--- config.mk ---
export PLATFORM = ihp-sg13g2
export DESIGN_NAME = filter_mode_ctrl
export DESIGN_NICKNAME = d
export VERILOG_FILES = /design/src/rtl/filter_mode_ctrl.sv
export SDC_FILE = /design/constraint.sdc
export NUM_CORES = 1
export LEC_CHECK = 0
export BUFFER_PORTS_ARGS = -buffer_cell sg13g2_buf_4
export CAP_MARGIN = 20
export CORE_MARGIN = 20
export CORE_UTILIZATION = 45
export DETAILED_ROUTE_END_ITERATION = 8
export GPL_TIMING_DRIVEN = 0
export PLACE_DENSITY = 0.66
export SLEW_MARGIN = 20
export SYNTH_ARGS = -nofsm -noshare
export SYNTH_HDL_FRONTEND = slang
export SYNTH_SLANG_ARGS = --single-unit
--- constraint.sdc ---
create_clock -name clk -period 1.7 [get_ports clk]
set_clock_uncertainty 0.1 [all_clocks]
set_input_delay 0.255 -clock clk [delete_from_list [all_inputs] [get_ports clk]]
set_output_delay 0.255 -clock clk [all_outputs]
set_load 0.01 [all_outputs]
--- src/rtl/filter_mode_ctrl.sv ---
// filter_mode_ctrl: debounced switch -> validated filter mode, applied only on a vsync rising edge.
// Optional auto-cycle on sw=4'hF when FILTER_AUTO_CYCLE_EN is defined.
//   state   | meaning
//   RUN     | o_mode matches request, watching for a new request
//   PENDING | validated request waiting for the next frame boundary
//   HOLD    | mode just changed, waiting MIN_HOLD_FRAMES vsync edges
module filter_mode_ctrl #(
  parameter logic [15:0] DEBOUNCE_CYCLES = 16'd50000,
  parameter logic [3:0]  NUM_MODES       = 4'd4,
  parameter logic [3:0]  MIN_HOLD_FRAMES = 4'd2,
  parameter logic [7:0]  AUTO_FRAMES     = 8'd60
) (
  input  logic        clk,
  input  logic        n_rst,
  input  logic        i_vid_vsync,
  input  logic        i_vid_VDE,
  input  logic [3:0]  sw,
  output logic [3:0]  o_mode,
  output logic        o_mode_change,
  output logic        o_pending,
  output logic [15:0] o_frame_cnt,
  output logic        o_in_blank
);

  typedef enum logic [1:0] {RUN, PENDING, HOLD} state_t;

  localparam logic [15:0] DB_LAST = DEBOUNCE_CYCLES - 16'd1;

  logic [3:0]  sync1, sync2, cand, stable;
  logic [15:0] db_cnt;
  logic        vsync_d, vs_edge;
  logic [3:0]  valid_mode, req_mode;
  state_t      state, state_nx;
  logic [3:0]  hold_cnt, hold_nx, mode_nx;
  logic        pending_nx, change_nx;

  // Debounce timer counts down from DB_LAST; stable follows cand once it hits zero.
  always_ff @(posedge clk or negedge n_rst) begin
    if (!n_rst) begin
      sync1  <= 4'd0;
      sync2  <= 4'd0;
      cand   <= 4'd0;
      stable <= 4'd0;
      db_cnt <= 16'd0;
    end else begin
      sync1 <= sw;
      sync2 <= sync1;
      if (sync2 != cand) begin
        cand   <= sync2;
        db_cnt <= DB_LAST;
      end else if (db_cnt != 16'd0) begin
        db_cnt <= db_cnt - 16'd1;
      end
      if (db_cnt == 16'd0) stable <= cand;
    end
  end

  assign vs_edge = i_vid_vsync & ~vsync_d;

  always_ff @(posedge clk or negedge n_rst) begin
    if (!n_rst) begin
      vsync_d     <= 1'b0;
      o_frame_cnt <= 16'd0;
      o_in_blank  <= 1'b0;
    end else begin
      vsync_d    <= i_vid_vsync;
      o_in_blank <= ~i_vid_VDE;
      if (vs_edge) o_frame_cnt <= o_frame_cnt + 16'd1;
    end
  end

  assign valid_mode = (stable < NUM_MODES) ? stable : 4'd0;

`ifdef FILTER_AUTO_CYCLE_EN
  localparam logic [7:0] AUTO_LAST = AUTO_FRAMES - 8'd1;

  logic [3:0] auto_mode;
  logic [7:0] auto_left;

  always_ff @(posedge clk or negedge n_rst) begin
    if (!n_rst) begin
      auto_mode <= 4'd1;
      auto_left <= AUTO_LAST;
    end else if (stable != 4'hF) begin
      auto_mode <= 4'd1;
      auto_left <= AUTO_LAST;
    end else if (vs_edge) begin
      if (auto_left == 8'd0) begin
        auto_left <= AUTO_LAST;
        auto_mode <= (auto_mode >= NUM_MODES - 4'd1) ? 4'd1 : auto_mode + 4'd1;
      end else begin
        auto_left <= auto_left - 8'd1;
      end
    end
  end

  assign req_mode = (stable == 4'hF) ? auto_mode : valid_mode;
`else
  logic unused_auto;
  assign unused_auto = ^AUTO_FRAMES;
  assign req_mode    = valid_mode;
`endif

  always_ff @(posedge clk or negedge n_rst) begin
    if (!n_rst) begin
      state         <= RUN;
      o_mode        <= 4'd0;
      o_pending     <= 1'b0;
      o_mode_change <= 1'b0;
      hold_cnt      <= 4'd0;
    end else begin
      state         <= state_nx;
      o_mode        <= mode_nx;
      o_pending     <= pending_nx;
      o_mode_change <= change_nx;
      hold_cnt      <= hold_nx;
    end
  end

  always_comb begin
    state_nx   = state;
    mode_nx    = o_mode;
    pending_nx = o_pending;
    change_nx  = 1'b0;
    hold_nx    = hold_cnt;
    case (state)
      RUN: begin
        if (req_mode != o_mode) begin
          state_nx   = PENDING;
          pending_nx = 1'b1;
        end
      end
      PENDING: begin
        if (req_mode == o_mode) begin
          state_nx   = RUN;
          pending_nx = 1'b0;
        end else if (vs_edge) begin
          state_nx   = HOLD;
          mode_nx    = req_mode;
          change_nx  = 1'b1;
          pending_nx = 1'b0;
          hold_nx    = MIN_HOLD_FRAMES;
        end
      end
      HOLD: begin
        // Hold timer counts vsync edges down; RUN picks up any queued request afterwards.
        if (hold_cnt == 4'd0) state_nx = RUN;
        else if (vs_edge) hold_nx = hold_cnt - 4'd1;
      end
      default: begin
        state_nx   = RUN;
        pending_nx = 1'b0;
      end
    endcase
  end

endmodule

## Word level (Yosys, flattened, before mapping)

Cells that the tools add are included.

- Register bits after elaboration: 62
- Output and inout port bits: 23
- Word-level logic and storage cells: 64

- $add $sub $neg: 3
- $lt $le $gt $ge: 1
- Equality and inequality tests: 12
- Mux-type cells: 20
- Bitwise logic cells: 5
- Reductions and logical operators: 10

Operators by type and width:

| kind | count |
|---|---|
| $mux W16 | 2 |
| $mux W4 | 5 |
| $add A16 B1 Y16 const B | 1 |
| $logic_not A16 Y1 | 1 |
| $reduce_bool A16 Y1 | 1 |
| $sub A16 B1 Y16 const B | 1 |
| $ne A2 B2 Y1 const B | 6 |
| $reduce_and A3 Y1 | 3 |
| $mux W2 | 4 |
| $ne A4 B4 Y1 | 2 |
| $pmux W4 S2 | 1 |
| $mux W1 | 6 |
| $pmux W2 S3 | 1 |
| $reduce_and A5 Y1 | 1 |
| $eq A4 B4 Y1 | 1 |
| $logic_not A4 Y1 | 1 |
| $lt A4 B3 Y1 const B | 1 |
| $not A1 Y1 | 4 |
| $reduce_bool A2 Y1 | 2 |
| $sub A4 B1 Y4 const B | 1 |
| $ne A3 B3 Y1 const B | 1 |
| $pmux W1 S3 | 1 |
| $eq A2 B1 Y1 const B | 1 |
| $eq A2 B2 Y1 const B | 1 |
| 2 further kinds | 2 |

## Logic depth before layout (Yosys ltp)

Gate-level depths: netlist of the first run.

- Depth in word-level cells: 5
- Gate-level depth with buffers: 7

## Least setup slack after synthesis of the first run

Ideal clock, no wire load.

- Path type: reg-to-reg
- From: reg db_cnt[4]
- To: reg stable[0]
- Library setup time: 0.124 ns
- Arrival time: 1.113 ns
- Required time: 1.476 ns
- Slack: 0.363 ns
- Cell stages (with the launch flop): 5
- Cell sequence: dfrbpq_1 nor4_2 nand2_2 nor4_2 mux2_2

- Longest elaborated chain between the ends: 1

RTL lines:

| item | RTL line | RTL |
|---|---|---|
| from (decl) | 30 | `logic [15:0] db_cnt;` |
| from (signal assigned) | 52 | `db_cnt <= db_cnt - 16'd1;` |
| $logic_not A16 Y1 | 54 | `if (db_cnt == 16'd0) stable <= cand;` |
| to (signal assigned) | 54 |  |
| to (decl) | 29 | `logic [3:0] sync1, sync2, cand, stable;` |

Every way passes these cells.
A chain may end at the register's enable or synchronous reset.

## Worst setup path in the final report of the first run

- From: reg vsync_d
- To: reg o_frame_cnt[11]

- Longest elaborated chain between the ends: 2

RTL lines:

| item | RTL line | RTL |
|---|---|---|
| from (decl) | 31 | `logic vsync_d, vs_edge;` |
| from (signal assigned) | 66 | `vsync_d <= i_vid_vsync;` |
| $not A1 Y1 | 58 | `assign vs_edge = i_vid_vsync & ~vsync_d;` |
| $and A1 B1 Y1 | 58 |  |
| to (signal assigned) | 68 | `if (vs_edge) o_frame_cnt <= o_frame_cnt + 16'd1;` |
| to (decl) | 21 | `output logic [15:0] o_frame_cnt,` |

Every way passes these cells.

==> results_tabular.tex, run 1 <==
\begin{tabular}{lr}
\hline
Metric & Value \\
\hline
\multicolumn{2}{l}{\textbf{Timing}} \\
Max-slew headroom & 89.3\% \\
Final number of hold-violating endpoints & 0 \\
Final setup violation count & 0 \\
Final count of pins violating max slew & 0 \\
Setup repair after global routing missed its margin & no \\
Fmax & between 600 and 700 MHz \\
Fraction of the cycle the final worst path needs & 90.6\% \\
Fin Setup TNS & 0 ps \\
Post-layout minimum cycle time & about 1500 ps \\
Slew at the pin with the worst max-slew slack & approximately 270 ps \\
Number of max-fanout violations in the final report & 1 \\
\multicolumn{2}{l}{\textbf{Cells and area}} \\
Fraction of final layout cells with drive strength greater than 1 & 18.4\% \\
Final Instance Area & 5660 sq um \\
Signed area change from the synthesized netlist to the final layout & 21.8\% \\
Number of inserted diodes & 0 \\
Layout net count & 299 \\
\multicolumn{2}{l}{\textbf{Clock tree}} \\
Root Buffer Master & sg13g2\_buf\_4 \\
TritonCTS clock tree & done \\
Clock latency at the later pin of the worst-skew pair & 320 ps \\
Register clock-pin slew on the reported worst setup and hold paths & 30 ps \\
CTS max path bufs & 2 \\
Clock sinks & 60 \\
Clock H-tree levels & 4 \\
Number of buffers created by CTS & 17 \\
Quantity of gates resized following cts & 0 \\
\multicolumn{2}{l}{\textbf{Detailed routing}} \\
Total wirelength of the detailed-routed design & about 6600 um \\
Antenna viol nets, final & 0 \\
Average wire length per cell after detail routing & 22.5 um \\
Remaining DRCs & 0 \\
DR vias/cell & between 5 and 6 \\
Iter 0 DRT Violations & 63 \\
Routed vias & about 1700 \\
Iteration count of the initial detailed-routing pass & 4 \\
\multicolumn{2}{l}{\textbf{Logic synthesis}} \\
Cell area after synthesis & 4650 sq um \\
Instance count of the mapped netlist & 225 \\
Post-Synthesis Mean Instance Area & 20.7 sq um \\
Synth Warn \# & 1 \\
Share of synthesized area occupied by flip-flops and latches & 63.3\% \\
Number of distinct library cell variants in the gate-level netlist after synthesis & 30 \\
FF+latch count, synth & 60 \\
\multicolumn{2}{l}{\textbf{Placement}} \\
Placed wire-length estimate after detailed placement & between 4000 and 5000 um \\
Placer's final routability congestion estimate & 0.504 \\
Placement Cell Area & 5150 sq um \\
Count of input and output buffers & 28 \\
\multicolumn{2}{l}{\textbf{Pwr}} \\
Relative contribution of the clock network to total power & approximately a third \\
Fraction of power spent switching nets & 15.6\% \\
Maximum ir drop on the vdd rail & $\sim$2.6 mV \\
Flop pwr share & approximately three fifths \\
Cell-internal power & 2.82 mW \\
Part of the power in combinational logic & 6.3\% \\
Leakage & 308 nW \\
P\_sw & 522 uW \\
Power density over cell area & 590 nW/um\^{}2 \\
\multicolumn{2}{l}{\textbf{Global route}} \\
Total congestion overflow after global routing & 0 \\
Antenna violations before repair & 0 \\
Largest net degree at the start of global routing & 17 \\
Via count of the first global-routing pass & between 1500 and 2000 \\
All-layer global routing usage & $\sim$5.0\% \\
First-pass GRT wire length & 10900 um \\
\multicolumn{2}{l}{\textbf{Floorplan}} \\
Site Rows & 26 \\
Initial standard-cell utilization of the core & 46.7\% \\
Area of the placeable core & between 9000 and 10000 sq um \\
Die footprint & between 20000 and 25000 sq um \\
Top Ports & 31 \\
Die Y & 142 um \\
Die X-Extent & 142 um \\
Count of inserted tapcells & 0 \\
\multicolumn{2}{l}{\textbf{Setup path}} \\
Startpoint type of the worst setup path & flop \\
Crit Reg-Reg Endpoint & o\_frame\_cnt[11]\$\_DFFE\_PN0P\_ \\
Kind of end point of the critical path & flop \\
Worst reg2reg path startpoint & vsync\_d\$\_DFF\_PN0\_ \\
Largest driver fanout on the critical path & 8 \\
Classification of the worst setup path & reg2reg \\
Reg2reg setup slack & 160 ps \\
Data arrival, critical path & 1640 ps \\
Worst reg2reg path depth & 8 \\
CP required & approximately 1800 ps \\
\multicolumn{2}{l}{\textbf{Min path}} \\
Hold Crit Class & reg2reg \\
Worst Hold Endpoint & sync2[0]\$\_DFF\_PN0\_ \\
Critical hold path startpoint & sync1[0]\$\_DFF\_PN0\_ \\
Number of stages on the worst hold path & 0 \\
\multicolumn{2}{l}{\textbf{Run status}} \\
Run status & finished with violations \\
Failing checks & max-fanout violations \\
\multicolumn{2}{l}{\textbf{Job}} \\
Max Cap Violations & 0 \\
\hline
\end{tabular}
-- worst max-delay path, cell delays in order, from the launching register on --
cell and delay [ps]:
sg13g2_dfrbpq_1 170, sg13g2_nand2b_1 80, sg13g2_buf_2 80, sg13g2_buf_1 150, sg13g2_nor4_2 260, sg13g2_and2_1 140, sg13g2_buf_1 140, sg13g2_and4_1 190
sg13g2_xor2_1 90
-- power by group through the flow --
stage	combinational (mW)	clock, mW	sequential [mW]
floorplan	0.0612	0	2.06
global placement	0.198	0	2.05
detailed placement	0.206	0	2.05
CTS	0.216	1.12	2.03
global route	0.228	1.18	2.04
finish	0.209	1.10	2.03
-- synth_stat cells --
cell	number	area share, %
sg13g2_nor2_1	12	1.9
sg13g2_xnor2_1	15	4.7
sg13g2_inv_1	7	0.82
sg13g2_xor2_1	9	2.8
sg13g2_nor4_1	3	0.70
sg13g2_buf_2	1	0.20
sg13g2_nor2b_1	1	0.20
sg13g2_nand3b_1	2	0.55
sg13g2_tielo	1	0.16
sg13g2_nand4_1	8	1.9
sg13g2_nor4_2	3	1.4
sg13g2_or2_1	3	0.59
sg13g2_a21oi_1	9	1.8
sg13g2_mux2_1	2	0.78
sg13g2_o21ai_1	22	4.3
sg13g2_or3_1	4	1.1
sg13g2_nand3_1	9	1.8
sg13g2_nand2_1	14	2.2
sg13g2_a22oi_1	1	0.23
sg13g2_nor3_1	7	1.4
sg13g2_and3_1	2	0.55
sg13g2_and4_1	3	0.94
sg13g2_or4_1	1	0.31
sg13g2_nand2_2	1	0.23
sg13g2_buf_1	9	1.4
sg13g2_nor3_2	1	0.35
sg13g2_mux2_2	3	1.3
sg13g2_dfrbpq_1	60	63
sg13g2_and2_1	8	1.6
sg13g2_nand2b_1	4	0.78
-- flip-flops by register name, indices dropped and copies added, names as in the netlist --
register,flops
state,2
sync2,4
sync1,4
o_mode_change,1
o_mode,2
o_pending,1
vsync_d,1
cand,4
o_in_blank,1
hold_cnt,4
stable,4
db_cnt,16
o_frame_cnt,16
-- layout make-up --
| class | count | area, sq um |
|---|---|---|
| Fill cell | 515 | 4290 |
| Sequential cell | 60 | 2940 |
| Multi-Input combinational cell | 147 | 1590 |
| Timing Repair Buffer | 46 | 591 |
| Clock buffer | 17 | 392 |
| Buffer | 10 | 74.4 |
| Inverter | 7 | 38.1 |
| Clock inverter | 4 | 21.8 |
| Tie cell | 2 | 14.5 |
-- routing by layer --
metal	wire [um]	global-route usage (%)	share of wire, %	up-vias
Metal1	-	-	-	960
Metal2	3620	12.8	55	748
Metal3	2940	7.76	45	15
Metal4	34	0	0.52	0
Metal5	0	0	0	-
-- metrics by stage --
step / hold WS [ps] / power (mW) / util (%) / setup WS, ps / instances
global route: 96.1 / 3.45 / 56.9 / 75.0 / 293
global placement: 84.6 / 2.25 / 50.8 / 165 / 254
finish: 91.4 / 3.34 / 56.9 / 160 / 293
CTS: 92.7 / 3.37 / 56.9 / 161 / 293
detailed placement: 84.2 / 2.26 / 51.7 / 28.8 / 266
floorplan: 83.6 / 2.12 / - / 363 / 226
-- cells in the final DEF (no fill, tap or decap), types with 4 or more instances in the layout --
cell	instances
sg13g2_dfrbpq_1	60
sg13g2_buf_4	29
sg13g2_o21ai_1	22
sg13g2_buf_1	21
sg13g2_buf_8	16
sg13g2_xnor2_1	15
sg13g2_nand2_1	14
sg13g2_nor2_1	12
sg13g2_inv_1	11
sg13g2_a21oi_1	9
sg13g2_xor2_1	9
sg13g2_nand3_1	9
sg13g2_nand4_1	8
sg13g2_and2_1	8
sg13g2_nor3_1	7
sg13g2_dlygate4sd3_1	6
sg13g2_nand2b_1	4
sg13g2_or3_1	4
-- repair_timing --
item | CTS | global route
endpoints found under the setup margin | 0 | 0
endpoints found under the hold margin | 6 | 0
setup buffers | 0 | 0
hold buffers | 6 | 0
-- how the worst max path moves through the flow --
stage | depth (start not counted) | slack, ps | from | end
after floorplan | 4 | 360 | db_cnt[4]$_DFFE_PN0P_ | stable[0]$_DFFE_PN0P_
after global placement | 8 | 170 | i_vid_vsync | o_frame_cnt[11]$_DFFE_PN0P_
after detailed placement | 9 | 30 | i_vid_vsync | o_frame_cnt[11]$_DFFE_PN0P_
after CTS | 8 | 160 | vsync_d$_DFF_PN0_ | o_frame_cnt[11]$_DFFE_PN0P_
after global routing | 5 | 80 | db_cnt[4]$_DFFE_PN0P_ | stable[3]$_DFFE_PN0P_
final | 8 | 160 | vsync_d$_DFF_PN0_ | o_frame_cnt[11]$_DFFE_PN0P_
-- logic make-up (layout without fill, tap and decap cells) --
logic type      count (synthesis)  count (layout)  synth area share, %
other cells                     1               2                0.156
compound gates                 32              32                 6.29
mux                             5               5                 2.07
simple gates                   86              86                 18.3
flops                          60              60                 63.3
buf+inv                        17              84                 2.42
xor+xnor                       24              24                 7.50
No activity file was read; power rests on OpenSTA's default activity.
==> inputs of run 2 (changes only) <==
ABC_AREA = 1   (was unset)
REMOVE_ABC_BUFFERS = 1   (was unset)
==> run 2 against run 1 <==
The flow still finishes with violations (max-fanout violations). Maximum frequency is 6.1% lower. Critical path type unchanged. Highest routed layer unchanged. Worst setup slack worse by 100 ps. Critical path depth is 6 higher.
==> results_tabular.tex, run 2 <==
\begin{tabular}{lr}
\hline
Metric & Value \\
\hline
\multicolumn{2}{l}{\textbf{Run status}} \\
Run status & finished with violations \\
Failing checks & max-fanout violations \\
\multicolumn{2}{l}{\textbf{Logic synthesis}} \\
Multiplexer area fraction after synthesis & 0\% \\
Synthesized-area fraction occupied by ao, oa, aoi and oai cells & $\sim$4.4\% \\
Instance count of the mapped netlist & 242 \\
Number of distinct library cell variants in the gate-level netlist after synthesis & 24 \\
Biggest area consumer among synthesized cells & sg13g2\_dfrbpq\_1 \\
Most common cell in the synthesized netlist & sg13g2\_dfrbpq\_1 \\
Post-synthesis xor/xnor area fraction & 8.20\% \\
Top cell type's share of synthesized area & 63.8\% \\
Cell area after synthesis & approximately 4600 sq um \\
Post-Synthesis Mean Instance Area & approximately 19 sq um \\
Largest family of logic cells by synthesized area & simple AND/OR/NAND/NOR gates \\
FF+latch count, synth & 60 \\
List of most frequent post-synthesis cells & 60 x sg13g2\_dfrbpq\_1, 33 x sg13g2\_nand2\_1, 26 x sg13g2\_inv\_1 \\
Largest cells by area after synthesis & sg13g2\_dfrbpq\_1 64\%, sg13g2\_nand2\_1 5.2\%, sg13g2\_xnor2\_1 4.1\%, sg13g2\_xor2\_1 4.1\%, sg13g2\_inv\_1 3.1\% \\
Synth Warn \# & 1 \\
Simple-gate portion of the synthesized area & between 15 and 20\% \\
Top flip-flop cell by instance count after synthesis & sg13g2\_dfrbpq\_1 \\
Share of synthesized area occupied by flip-flops and latches & 63.8\% \\
\multicolumn{2}{l}{\textbf{Clock tree}} \\
Clock latency at the later pin of the worst-skew pair & approximately 330 ps \\
CTS max path bufs & 2 \\
TritonCTS clock tree & done \\
Clock sinks & 60 \\
Clock H-tree levels & 4 \\
Root Buffer Master & sg13g2\_buf\_4 \\
Number of buffers created by CTS & 17 \\
Register clock-pin slew on the reported worst setup and hold paths & 30 ps \\
\multicolumn{2}{l}{\textbf{Setup path}} \\
Data arrival, critical path & between 1500 and 2000 ps \\
Classification of the worst setup path & reg2reg \\
Startpoint type of the worst setup path & flop \\
Worst reg2reg path depth & 14 \\
CP required & 1810 ps \\
Largest driver fanout on the critical path & 3 \\
Kind of end point of the critical path & flop \\
\multicolumn{2}{l}{\textbf{Timing}} \\
Fmax & 610 MHz \\
Final setup violation count & 0 \\
Worst-case setup margin in the final layout & 60.3 ps \\
Max-slew headroom & 90.7\% \\
Slew at the pin with the worst max-slew slack & between 200 and 250 ps \\
Post-layout minimum cycle time & 1640 ps \\
Final number of hold-violating endpoints & 0 \\
Fraction of the cycle the final worst path needs & a little over nine tenths \\
Number of max-fanout violations in the final report & 1 \\
Final count of pins violating max slew & 0 \\
Setup repair after global routing missed its margin & yes \\
\multicolumn{2}{l}{\textbf{Cells and area}} \\
Sequential cell area in the final layout & 2940 sq um \\
Number of inserted diodes & 0 \\
Signed area change from the synthesized netlist to the final layout & 25.7\% \\
Largest registers ranked by flip-flop count & db\_cnt x16, o\_frame\_cnt x16 \\
Most common library cell in the layout ignoring fill and taps & sg13g2\_dfrbpq\_1 \\
Fraction of final layout cells with drive strength greater than 1 & 23.7\% \\
Layout net count & between 300 and 400 \\
Area of the multi-input gates & $\sim$1500 sq um \\
Most used cells in the layout excluding fill and tap cells & 58 x sg13g2\_dfrbpq\_1, 30 x sg13g2\_inv\_1, 30 x sg13g2\_buf\_4 \\
\# fillers & 518 \\
Util after Layout & between 50\% and 60\% \\
\multicolumn{2}{l}{\textbf{Floorplan}} \\
Area of the placeable core & 9910 sq um \\
Die Y & 141 um \\
Initial standard-cell utilization of the core & between 40\% and 50\% \\
Top Ports & 31 \\
Site Rows & 26 \\
Count of inserted tapcells & 0 \\
Die footprint & about 20000 sq um \\
Die X-Extent & between 100 and 150 um \\
\multicolumn{2}{l}{\textbf{Job}} \\
Max Cap Violations & 0 \\
\multicolumn{2}{l}{\textbf{Detailed routing}} \\
Routed vias & 1751 \\
Total wirelength of the detailed-routed design & 6580 um \\
Iteration count of the initial detailed-routing pass & 4 \\
Iter 0 DRT Violations & about 70 \\
DR vias/cell & 5.45 \\
Average wire length per cell after detail routing & 20.5 um \\
Remaining DRCs & 0 \\
Antenna viol nets, final & 0 \\
\multicolumn{2}{l}{\textbf{Min path}} \\
Hold Crit Class & reg2reg \\
Number of stages on the worst hold path & 0 \\
\multicolumn{2}{l}{\textbf{Placement}} \\
Placer's final routability congestion estimate & 0.483 \\
Count of input and output buffers & 28 \\
Placed wire-length estimate after detailed placement & 4490 um \\
Worst slack at placement & -322 ps \\
\multicolumn{2}{l}{\textbf{Global route}} \\
All-layer global routing usage & $\sim$5\% \\
Largest net degree at the start of global routing & 17 \\
Via count of the first global-routing pass & 1829 \\
Total congestion overflow after global routing & 0 \\
Antenna violations before repair & 0 \\
First-pass GRT wire length & $\sim$11000 um \\
\multicolumn{2}{l}{\textbf{Pwr}} \\
Leakage & between 200 and 300 nW \\
Power density over cell area & 643 nW/um\^{}2 \\
Maximum ir drop on the vdd rail & 6.19 mV \\
\hline
\end{tabular}
[run 2: changes by cell type after synthesis, sizes merged, moves of 4 or more]
cell,delta
and2,-7
inv,+19
mux2,-5
nand2,+19
nor2,+7
nor2b,+11
nor3,+5
nor4,-6
o21ai,-12
or3,-4
xor2,+4
[run 2: per-stage QoR]
step | power (mW) | TNS, ps | area, sq um | instances | hold slack (ps)
CTS | 3.75 | 0 | 5630 | 309 | 88.2
global placement | 2.61 | -3860 | 4940 | 261 | 84.6
detailed placement | 2.63 | -4760 | 5020 | 273 | 84.2
finish | 3.72 | 0 | 5790 | 321 | 90.2
floorplan | 2.41 | 0 | 4530 | 233 | 83.6
global route | 3.87 | -1250 | 5790 | 321 | 99.0
[run 2: timing repair]
| action | in CTS | in global routing |
|---|---|---|
| hold endpoints to repair | 6 | 0 |
| hold buffers | 6 | 0 |
| resized for setup | 3 | 15 |
| pin swaps | 8 | 12 |
| setup endpoints to repair | 21 | 22 |
| gates cloned | 0 | 0 |
| setup buffers | 9 | 12 |
[run 2: worst paths after layout]
check / startpoint / end / slack, ps
worst max register to register: db_cnt[1]$_DFFE_PN0P_ / stable[3]$_DFFE_PN0P_ / 60
max in group asynchronous: n_rst / o_mode_change$_DFF_PN0_ / 800
worst min-delay path: sync1[2]$_DFF_PN0_ / sync2[2]$_DFF_PN0_ / 90
worst max-delay path: db_cnt[1]$_DFFE_PN0P_ / stable[3]$_DFFE_PN0P_ / 60
min in group asynchronous: n_rst / vsync_d$_DFF_PN0_ / 290
worst min register to register: sync1[2]$_DFF_PN0_ / sync2[2]$_DFF_PN0_ / 90
[run 2: cell type report]
type | count | area share, %
inverter | 26 | 2.45
sequential | 60 | 50.8
clock inverter | 4 | 0.376
timing repair buffer | 67 | 13.3
clock buffer | 17 | 6.77
tie | 2 | 0.251
multi-input combinational | 145 | 26.0
[run 2: cells by family (layout without fill, tap and decap cells)]
| logic type | after synthesis | count (layout) |
|---|---|---|
| other | 1 | 2 |
| AOI/OAI and AO/OA | 22 | 22 |
| buffers and inverters | 36 | 114 |
| and+or+nand+nor | 97 | 97 |
| xor gates and xnor gates | 26 | 26 |
| DFF | 60 | 60 |
[run 2: routing by layer]
layer,vias up,routed length [um],track usage [%]
Metal2,770,3800,12.9
Metal1,965,-,-
Metal3,16,2740,7.41
Metal5,-,0,0
Metal4,0,41,0
[run 2: critical path, stage by stage, from the launching register on]
cell	delay [ps]
sg13g2_dfrbpq_2	190
sg13g2_nor2_2	70
sg13g2_nand3_1	130
sg13g2_nor2_2	100
sg13g2_nand2b_2	70
sg13g2_nor2_2	90
sg13g2_nand2b_2	80
sg13g2_nor2_2	80
sg13g2_nand3_1	110
sg13g2_nor2b_2	100
sg13g2_nand2_2	80
sg13g2_nor3_2	120
sg13g2_buf_2	130
sg13g2_nand2_1	50
sg13g2_nand2_1	40
[run 2: where the power goes]
part	switching (mW)	total (mW)	internal [mW]
logic	0.204	0.425	0.221
clock network	0.390	1.10	0.714
registers	0.0861	2.19	2.11
total	0.680	3.72	3.04
==> inputs of run 3 (changes only) <==
PLACE_DENSITY = 0.71   (was 0.66)
==> run 3 against run 2 <==
The flow still finishes with violations (max-fanout violations). Die area did not move. Largest power group unchanged. Critical path depth did not move. Worst hold slack improved by 2.5 ps.
==> results_tabular.tex, run 3 (synthesized netlist as in run 2, its figures left out) <==
\begin{tabular}{lr}
\hline
Metric & Value \\
\hline
\multicolumn{2}{l}{\textbf{Timing}} \\
Final count of pins violating max slew & 0 \\
Fraction of the cycle the final worst path needs & 99.0\% \\
Max-slew headroom & 90.3\% \\
Fmax & about 600 MHz \\
Setup repair after global routing missed its margin & yes \\
Final setup violation count & 0 \\
Worst-case setup margin in the final layout & 16.7 ps \\
Number of max-fanout violations in the final report & 1 \\
Slew at the pin with the worst max-slew slack & 243 ps \\
Final number of hold-violating endpoints & 0 \\
Post-layout minimum cycle time & 1680 ps \\
\multicolumn{2}{l}{\textbf{Cells and area}} \\
Layout net count & 327 \\
Most used cells in the layout excluding fill and tap cells & 55 x sg13g2\_dfrbpq\_1, 30 x sg13g2\_inv\_1, 30 x sg13g2\_nand2\_1, 30 x sg13g2\_buf\_4, 29 x sg13g2\_buf\_1 \\
Area of the multi-input gates & 1510 sq um \\
Util after Layout & 58.6\% \\
Final Instance Area & 5800 sq um \\
Signed area change from the synthesized netlist to the final layout & 26.0\% \\
\# fillers & 500 \\
Number of inserted diodes & 0 \\
Fraction of final layout cells with drive strength greater than 1 & 24.9\% \\
Largest registers ranked by flip-flop count & db\_cnt x16, o\_frame\_cnt x16 \\
Sequential cell area in the final layout & roughly 2900 sq um \\
Most common library cell in the layout ignoring fill and taps & sg13g2\_dfrbpq\_1 \\
\multicolumn{2}{l}{\textbf{Setup path}} \\
Startpoint type of the worst setup path & flop \\
Longest individual stage delay on the worst path & 190 ps \\
CP Cell Sequence & nor2\_2 > nand3\_1 > nor2\_2 > nand2b\_2 > nor2\_2 > nand2b\_2 > nor2\_2 > nand3\_1 > nor2b\_2 > nand2\_2 > nor3\_2 > buf\_2 > nand2\_1 > nand2\_1 \\
Kind of end point of the critical path & flop \\
Data arrival, critical path & approximately 1800 ps \\
Library cell appearing most often on the critical path & sg13g2\_nor2\_2 \\
Classification of the worst setup path & reg2reg \\
CP required & 1810 ps \\
Slowest library cell on the worst path & sg13g2\_dfrbpq\_2 \\
Largest driver fanout on the critical path & 3 \\
\multicolumn{2}{l}{\textbf{Pwr}} \\
Maximum ir drop on the vdd rail & 6.53 mV \\
Leakage & 299 nW \\
Power density over cell area & between 600 and 700 nW/um\^{}2 \\
Total power draw & 3.72 mW \\
\multicolumn{2}{l}{\textbf{Placement}} \\
Count of input and output buffers & 28 \\
Worst slack at placement & -321 ps \\
Placer's final routability congestion estimate & between 0.4 and 0.5 \\
Placed wire-length estimate after detailed placement & 4410 um \\
Placement Cell Area & 5020 sq um \\
\multicolumn{2}{l}{\textbf{Clock tree}} \\
TritonCTS clock tree & done \\
Clock H-tree levels & 4 \\
Clock sinks & 60 \\
CTS max path bufs & 2 \\
Clock latency at the later pin of the worst-skew pair & approximately 330 ps \\
Register clock-pin slew on the reported worst setup and hold paths & 30 ps \\
Root Buffer Master & sg13g2\_buf\_4 \\
Number of buffers created by CTS & 17 \\
\multicolumn{2}{l}{\textbf{Global route}} \\
First-pass GRT wire length & 10300 um \\
All-layer global routing usage & 4.75\% \\
Total congestion overflow after global routing & 0 \\
Via count of the first global-routing pass & 1760 \\
Antenna violations before repair & 0 \\
Largest net degree at the start of global routing & 17 \\
\multicolumn{2}{l}{\textbf{Detailed routing}} \\
DRT Metal2 WL & $\sim$3600 um \\
Routed wire length on Metal3 & 2640 um \\
Iter 0 DRT Violations & 82 \\
DR vias/cell & 5.36 \\
Iteration count of the initial detailed-routing pass & 4 \\
Average wire length per cell after detail routing & 20.3 um \\
Total wirelength of the detailed-routed design & between 6000 and 7000 um \\
Routed vias & roughly 1700 \\
Antenna viol nets, final & 0 \\
Metal4 routed WL & 254 um \\
Remaining DRCs & 0 \\
\multicolumn{2}{l}{\textbf{Run status}} \\
Failing checks & max-fanout violations \\
Run status & finished with violations \\
\multicolumn{2}{l}{\textbf{Job}} \\
Max Cap Violations & 0 \\
\multicolumn{2}{l}{\textbf{Floorplan}} \\
Initial standard-cell utilization of the core & 46.5\% \\
Die X-Extent & $\sim$140 um \\
Top Ports & 31 \\
Site Rows & 26 \\
Area of the placeable core & 9910 sq um \\
Die Y & 141 um \\
Die footprint & 19900 sq um \\
Count of inserted tapcells & 0 \\
\multicolumn{2}{l}{\textbf{Min path}} \\
Hold Crit Class & reg2reg \\
\hline
\end{tabular}
[run 3: cell types whose count changed in the layout (fill, tap and decap cells not counted)]
cell / previous run / this run
sg13g2_nor3_2: 10 / 11
sg13g2_nand2_2: 5 / 4
sg13g2_nor3_1: 3 / 2
sg13g2_nor2_1: 13 / 12
sg13g2_dfrbpq_2: 2 / 5
sg13g2_nand2_1: 29 / 30
sg13g2_nor2_2: 6 / 7
sg13g2_dfrbpq_1: 58 / 55
[run 3: final cells by class]
| type | instances | share of cell area (%) |
|---|---|---|
| Tie cell | 2 | 0.250 |
| Sequential cell | 60 | 50.8 |
| Timing Repair Buffer | 67 | 13.3 |
| Inverter | 26 | 2.44 |
| Clock inverter | 4 | 0.375 |
| Multi-Input combinational cell | 145 | 26.1 |
| Clock buffer | 17 | 6.76 |
[run 3: layer usage]
| metal | vias up | GRT usage [%] | part of all wire (%) |
|---|---|---|---|
| Metal4 | 0 | 0.167 | 3.9 |
| Metal1 | 973 | - | - |
| Metal5 | - | 0 | 0 |
| Metal2 | 715 | 11.9 | 56 |
| Metal3 | 34 | 7.48 | 40 |
[run 3: critical path, delay by kind of cell, from the launching register on]
kind / cells / cell delay, ps
simple gates: 13 / 1130
buf+inv: 1 / 140
flops: 1 / 190
[run 3: repair_timing]
action,in CTS,in global routing
hold buffers,6,0
setup buffers,13,10
gates resized for setup,3,18
pin swaps,7,15
setup endpoints to repair,21,22
endpoints found under the hold margin,6,0
[run 3: power by group]
| group | internal, mW | switching (mW) | total, mW |
|---|---|---|---|
| Clock | 0.714 | 0.384 | 1.10 |
| Sequential | 2.12 | 0.0864 | 2.20 |
| Combinational | 0.222 | 0.197 | 0.419 |
[run 3: final timing paths]
| kind | slack [ps] | cells after the start | endpoint | startpoint |
|---|---|---|---|---|
| min in group asynchronous | 270 | 3 | sync2[2]$_DFF_PN0_ | n_rst |
| worst max-delay path | 20 | 14 | stable[3]$_DFFE_PN0P_ | db_cnt[0]$_DFFE_PN0P_ |
| worst max register to register | 20 | 14 | stable[3]$_DFFE_PN0P_ | db_cnt[0]$_DFFE_PN0P_ |
| worst min-delay path | 90 | 0 | sync2[2]$_DFF_PN0_ | sync1[2]$_DFF_PN0_ |
| max in group asynchronous | 880 | 4 | o_frame_cnt[13]$_DFFE_PN0P_ | n_rst |
| worst min register to register | 90 | 0 | sync2[2]$_DFF_PN0_ | sync1[2]$_DFF_PN0_ |
[run 3: through the flow]
| stage | hold WS (ps) | TNS (ps) | instances |
|---|---|---|---|
| after floorplan | 83.6 | 0 | 233 |
| after detailed placement | 85.6 | -4870 | 273 |
| after global routing | 97.3 | -1180 | 321 |
| after CTS | 94.0 | 0 | 313 |
| after global placement | 84.9 | -3730 | 261 |
| final | 92.7 | 0 | 321 |
